### config.mk
export PLATFORM = asap7
export DESIGN_NAME = four_way_dispatch
export DESIGN_NICKNAME = d
export VERILOG_FILES = /design/src/rtl/four_way_dispatch_pkg.sv /design/src/rtl/four_way_dispatch_lane.sv /design/src/rtl/four_way_dispatch.sv
export SDC_FILE = /design/constraint.sdc
export NUM_CORES = 1
export LEC_CHECK = 0
export BUFFER_PORTS_ARGS = -buffer_cell BUFx4_ASAP7_75t_R
export CORE_ASPECT_RATIO = 0.5
export CORE_MARGIN = 1.5
export CORE_UTILIZATION = 45
export CORNER = WC
export DETAILED_ROUTE_END_ITERATION = 7
export PLACE_DENSITY = 0.73
export SYNTH_ARGS = -nofsm -noshare
export SYNTH_HDL_FRONTEND = slang
export SYNTH_SLANG_ARGS = --single-unit
### constraint.sdc
# times in ps, capacitances in fF
create_clock -name clk -period 838 [get_ports clk]
set_input_delay 41.9 -clock clk [delete_from_list [all_inputs] [get_ports clk]]
set_output_delay 41.9 -clock clk [all_outputs]
set_load 2 [all_outputs]
### src/rtl/four_way_dispatch_pkg.sv
// Lane select encodings and widths shared by the dispatcher and its lanes.
// The optional DISPATCH_STATS_EN build uses STAT_W for its counters.
package dispatch_defs;
  localparam logic [1:0] SEL_A = 2'b00;
  localparam logic [1:0] SEL_B = 2'b01;
  localparam logic [1:0] SEL_C = 2'b10;
  localparam logic [1:0] SEL_D = 2'b11;
  localparam int STAT_W = 16;
  localparam int LANES = 4;
endpackage

### src/rtl/four_way_dispatch_lane.sv
// One-entry lane buffer with valid/ready handshake.
// A load in the same cycle as a drain replaces the word without a bubble.
module dispatch_lane #(
  parameter int W = 32
) (
  input  logic         clk,
  input  logic         rst,
  input  logic         flush,
  input  logic         load,
  input  logic [W-1:0] data_in,
  input  logic         ready_in,
  output logic         valid_out,
  output logic [W-1:0] data_out,
  output logic         can_load
);
  logic         valid_q, valid_d;
  logic [W-1:0] data_q, data_d;

  assign can_load  = ~valid_q | ready_in;
  assign valid_out = valid_q;
  assign data_out  = data_q;

  always_comb begin
    valid_d = valid_q;
    data_d  = data_q;
    if (flush) begin
      valid_d = 1'b0;
    end else if (load) begin
      valid_d = 1'b1;
      data_d  = data_in;
    end else if (valid_q && ready_in) begin
      valid_d = 1'b0;
    end
  end

  always_ff @(posedge clk or posedge rst) begin
    if (rst) begin
      valid_q <= 1'b0;
      data_q  <= '0;
    end else begin
      valid_q <= valid_d;
      data_q  <= data_d;
    end
  end
endmodule

### src/rtl/four_way_dispatch.sv
// 1:4 dispatcher routing one stream to four one-entry lanes by in_sel.
// Per-lane saturating accept counters exist only with DISPATCH_STATS_EN.
module four_way_dispatch
  import dispatch_defs::*;
#(
  parameter int word_size = 32
) (
  input  logic                   clk,
  input  logic                   rst,
  input  logic                   flush,
  input  logic [word_size-1:0]   in_data,
  input  logic [1:0]             in_sel,
  input  logic                   in_valid,
  output logic                   in_ready,
  output logic [4*word_size-1:0] out_data,
  output logic [3:0]             out_valid,
  input  logic [3:0]             out_ready,
  output logic [63:0]            stat_count
);
  logic [3:0] can_load;
  logic [3:0] dec;
  logic [3:0] load;
  logic       accept;

  always_comb begin
    dec = 4'b0000;
    unique case (in_sel)
      SEL_A: dec = 4'b0001;
      SEL_B: dec = 4'b0010;
      SEL_C: dec = 4'b0100;
      SEL_D: dec = 4'b1000;
    endcase
  end

  // Readiness looks only at the selected lane, so busy lanes never stall others.
  assign in_ready = can_load[in_sel];
  assign accept   = in_valid & in_ready & ~flush;
  assign load     = accept ? dec : 4'b0000;

  for (genvar k = 0; k < LANES; k++) begin : g_lane
    dispatch_lane #(
      .W(word_size)
    ) u_lane (
      .clk      (clk),
      .rst      (rst),
      .flush    (flush),
      .load     (load[k]),
      .data_in  (in_data),
      .ready_in (out_ready[k]),
      .valid_out(out_valid[k]),
      .data_out (out_data[k*word_size +: word_size]),
      .can_load (can_load[k])
    );
  end

`ifdef DISPATCH_STATS_EN
  logic [LANES*STAT_W-1:0] stat_q;

  always_ff @(posedge clk or posedge rst) begin
    if (rst) begin
      stat_q <= '0;
    end else begin
      for (int i = 0; i < LANES; i++) begin
        if (load[i] && (stat_q[i*STAT_W +: STAT_W] != {STAT_W{1'b1}}))
          stat_q[i*STAT_W +: STAT_W] <= stat_q[i*STAT_W +: STAT_W] + STAT_W'(1);
      end
    end
  end

  assign stat_count = stat_q;
`else
  assign stat_count = '0;
`endif
endmodule

==> impl_metrics.toml <==
[timing]
tns_ps = 0
rsz0062_at_grt = "false"
worstMarginPinSlew_ps = 279
fin_crit_sh_pct = 61.2
fin_skew_ps = 7.33
final-max-slew-violation-count = 0
fmax_mhz = 1950
slew_headroom_pct = 12.8
fin_crit_ps = 513
finalSetupViolations = 0
hold_viol = 0

[drt]
ant_nets = 0
wl_m2_um = 716
first_iter_violations = 162
vias = 6544
routed_via_density = 5.90
dr_wl_m4_um = 173
wl_per_cell_um = 1.86
m3RoutedLength_mm = 1.05
first_pass_iters = 3
wirelength_mm = 2.06
drc = 0

[critical_path]
required_ps = 928
startpoint = "g_lane[3].u_lane.valid_out$_DFFE_PP0P_"
r2r_slack_ps = 325
path_cells = "NOR2x1 > OR5x1 > BUFx5 > NAND2x1 > OA21x2"
crit_arrival_ps = 603
cp_top_family = "simple AND/OR/NAND/NOR gates"
r2r_start = "g_lane[3].u_lane.valid_out$_DFFE_PP0P_"
worstReg2RegEnd = "g_lane[3].u_lane.data_out[14]$_DFFE_PP0P_"
max_stage_delay_ps = 158
path_buf_inv = 1
critical_path_class = "reg2reg"
reg2reg_depth = 5
cp-start-kind = "register"
endpoint_kind = "register"
timing.critical_path.fanout_max = 37
slowest_stage = "OR5x1"

[layout]
drive_above_1_share_pct = 41.4
final_cell_area_um2 = 123
layout.cells.non_filler = 1109
nets = 1064
final_common_cell = "BUFx4"
mostFrequentLayoutCells = "175 x BUFx4, 135 x INVx1, 132 x DFFASRHQNx1, 132 x TIEHIx1"
postLayoutCoreUtil_pct = 60.7
antenna_cells = 0
syn2layout_area_growth_pct = 32.6

[placement]
portBuffers = 174
gp_congestion = 0.561
dp.cells = 996
place_hpwl_mm = 1.46
place_area_um2 = 112

[synthesis]
yosys.area.top_type = "DFFASRHQNx1"
seq_area_frac_synth_pct = 54.0
yosysWarnings = 1
avgSynthCellArea_um2 = 0.143
synth.top_cell.area_share_pct = 54.0
netlist_area_um2 = 92.6
yosys-top-cells-area = "DFFASRHQNx1 54%, OA21x2 14%, NAND2x1 12%"
ys_seq_elements = 132
syn_inst = 646
yosys.cell_types.count = 22

[hold_path]
hold-path-cell-count = 4
hp-class = "in2reg"
hold_start = "flush"
holdPathEnd = "g_lane[2].u_lane.valid_out$_DFFE_PP0P_"

[power_and_ir_drop]
leakagePower_nw = 1170
finalPower_uw = 510
p_per_area_nw_per_um2 = 4150
vdd_drop_max_mv = 1.50

[grt]
grt_pass1_wl_mm = 3.27
grt_use_total_pct = 8.28
grt_start_max_net_pins = 88
grt-ovfl-total = 0
grt_pass1_vias = 6224

[run_status]
outcome = "complete, no violations"

[die]
core_area_um2 = 202
die-height_um = 13.1
start_util_pct = 45.8
io_pins = 239
row_count = 37
die_width_um = 23.3
dieArea_um2 = 306

[cts]
cts_made_buffers = 17
ctsResizeCount = 0
clkLatencyLatePin_ps = 122
h-tree-depth = 4
ctsLongestPathBuffers = 2
cts_setup_buffers = 0
clk_pin_slew_ps = 22
hold_buffers = 81
cts-root-buf = "BUFx4"
cts_tree = "built"
cts_sinks = 132

[run]
maxCapViolations = 0
where the power goes:
| part | leakage (nW) | internal (mW) | switching (mW) |
|---|---|---|---|
| Clock | 103 | 0.0894 | 0.0615 |
| Combinational | 708 | 0.0936 | 0.0681 |
| Sequential | 358 | 0.175 | 0.0214 |
| Total | 1170 | 0.358 | 0.151 |
synth_stat cells, drive strengths merged:
cell type,instances
DFFASRHQN,132
BUF,99
AOI211,1
AO32,3
NOR2,4
OAI21,2
OR5,4
TIELO,1
AND3,1
AND2,2
OR2,1
OA21,128
NAND2,128
TIEHI,1
AO21,1
INV,138
worst register-to-register path, stage delays in order, from the launching register on:
cell	delay, ps
DFFASRHQNx1	92
NOR2x1	34
OR5x1	159
BUFx5	110
NAND2x1	50
OA21x2	36
area by class of cell:
class / instances / area, um2
clock inverter: 9 / 0.787
tap: 74 / 2.16
fill: 1049 / 79.5
inverter: 138 / 6.11
multi-input combinational: 275 / 26.3
sequential: 132 / 50.0
timing repair buffer: 262 / 24.4
tie: 196 / 8.57
clock buffer: 23 / 4.43
logic make-up after synthesis:
| logic type | Yosys count | synth area share [%] |
|---|---|---|
| and+or+nand+nor | 140 | 13.4 |
| buffers and inverters | 237 | 17.4 |
| DFF | 132 | 54.0 |
| other | 2 | 0.0945 |
| AOI/OAI and AO/OA | 135 | 15.0 |
stage by stage:
step / worst slack [ps] / hold slack (ps)
after floorplan: 168 / 56.7
after global placement: 341 / 96.0
after detailed placement: 337 / 96.2
after CTS: 328 / 4.73
after global routing: 306 / 7.16
final: 325 / 10.7
sequential cells by signal, summed over array words and instances, names as in the netlist:
name / cells
g_lane.u_lane.data_out: 128
g_lane.u_lane.valid_out: 4
metal layers:
layer	GRT usage [%]	part of all wire, %	vias up
M3	17.2	51	427
M1	-	-	2421
M7	0	0	-
M2	16.7	35	3509
M4	3.34	8.4	187
M5	3.29	5.9	0
M6	0	0	0
worst max path at each step:
| stage | end | slack [ps] | cells after the start |
|---|---|---|---|
| floorplan | g_lane[0].u_lane.data_out[0]$_DFFE_PP0P_ | 168 | 1 |
| global placement | g_lane[3].u_lane.data_out[14]$_DFFE_PP0P_ | 341 | 5 |
| detailed placement | g_lane[3].u_lane.data_out[23]$_DFFE_PP0P_ | 337 | 5 |
| CTS | g_lane[3].u_lane.data_out[23]$_DFFE_PP0P_ | 328 | 5 |
| global route | g_lane[3].u_lane.data_out[14]$_DFFE_PP0P_ | 306 | 5 |
| finish | g_lane[3].u_lane.data_out[14]$_DFFE_PP0P_ | 325 | 5 |
No activity file was read; power rests on OpenSTA's default activity.
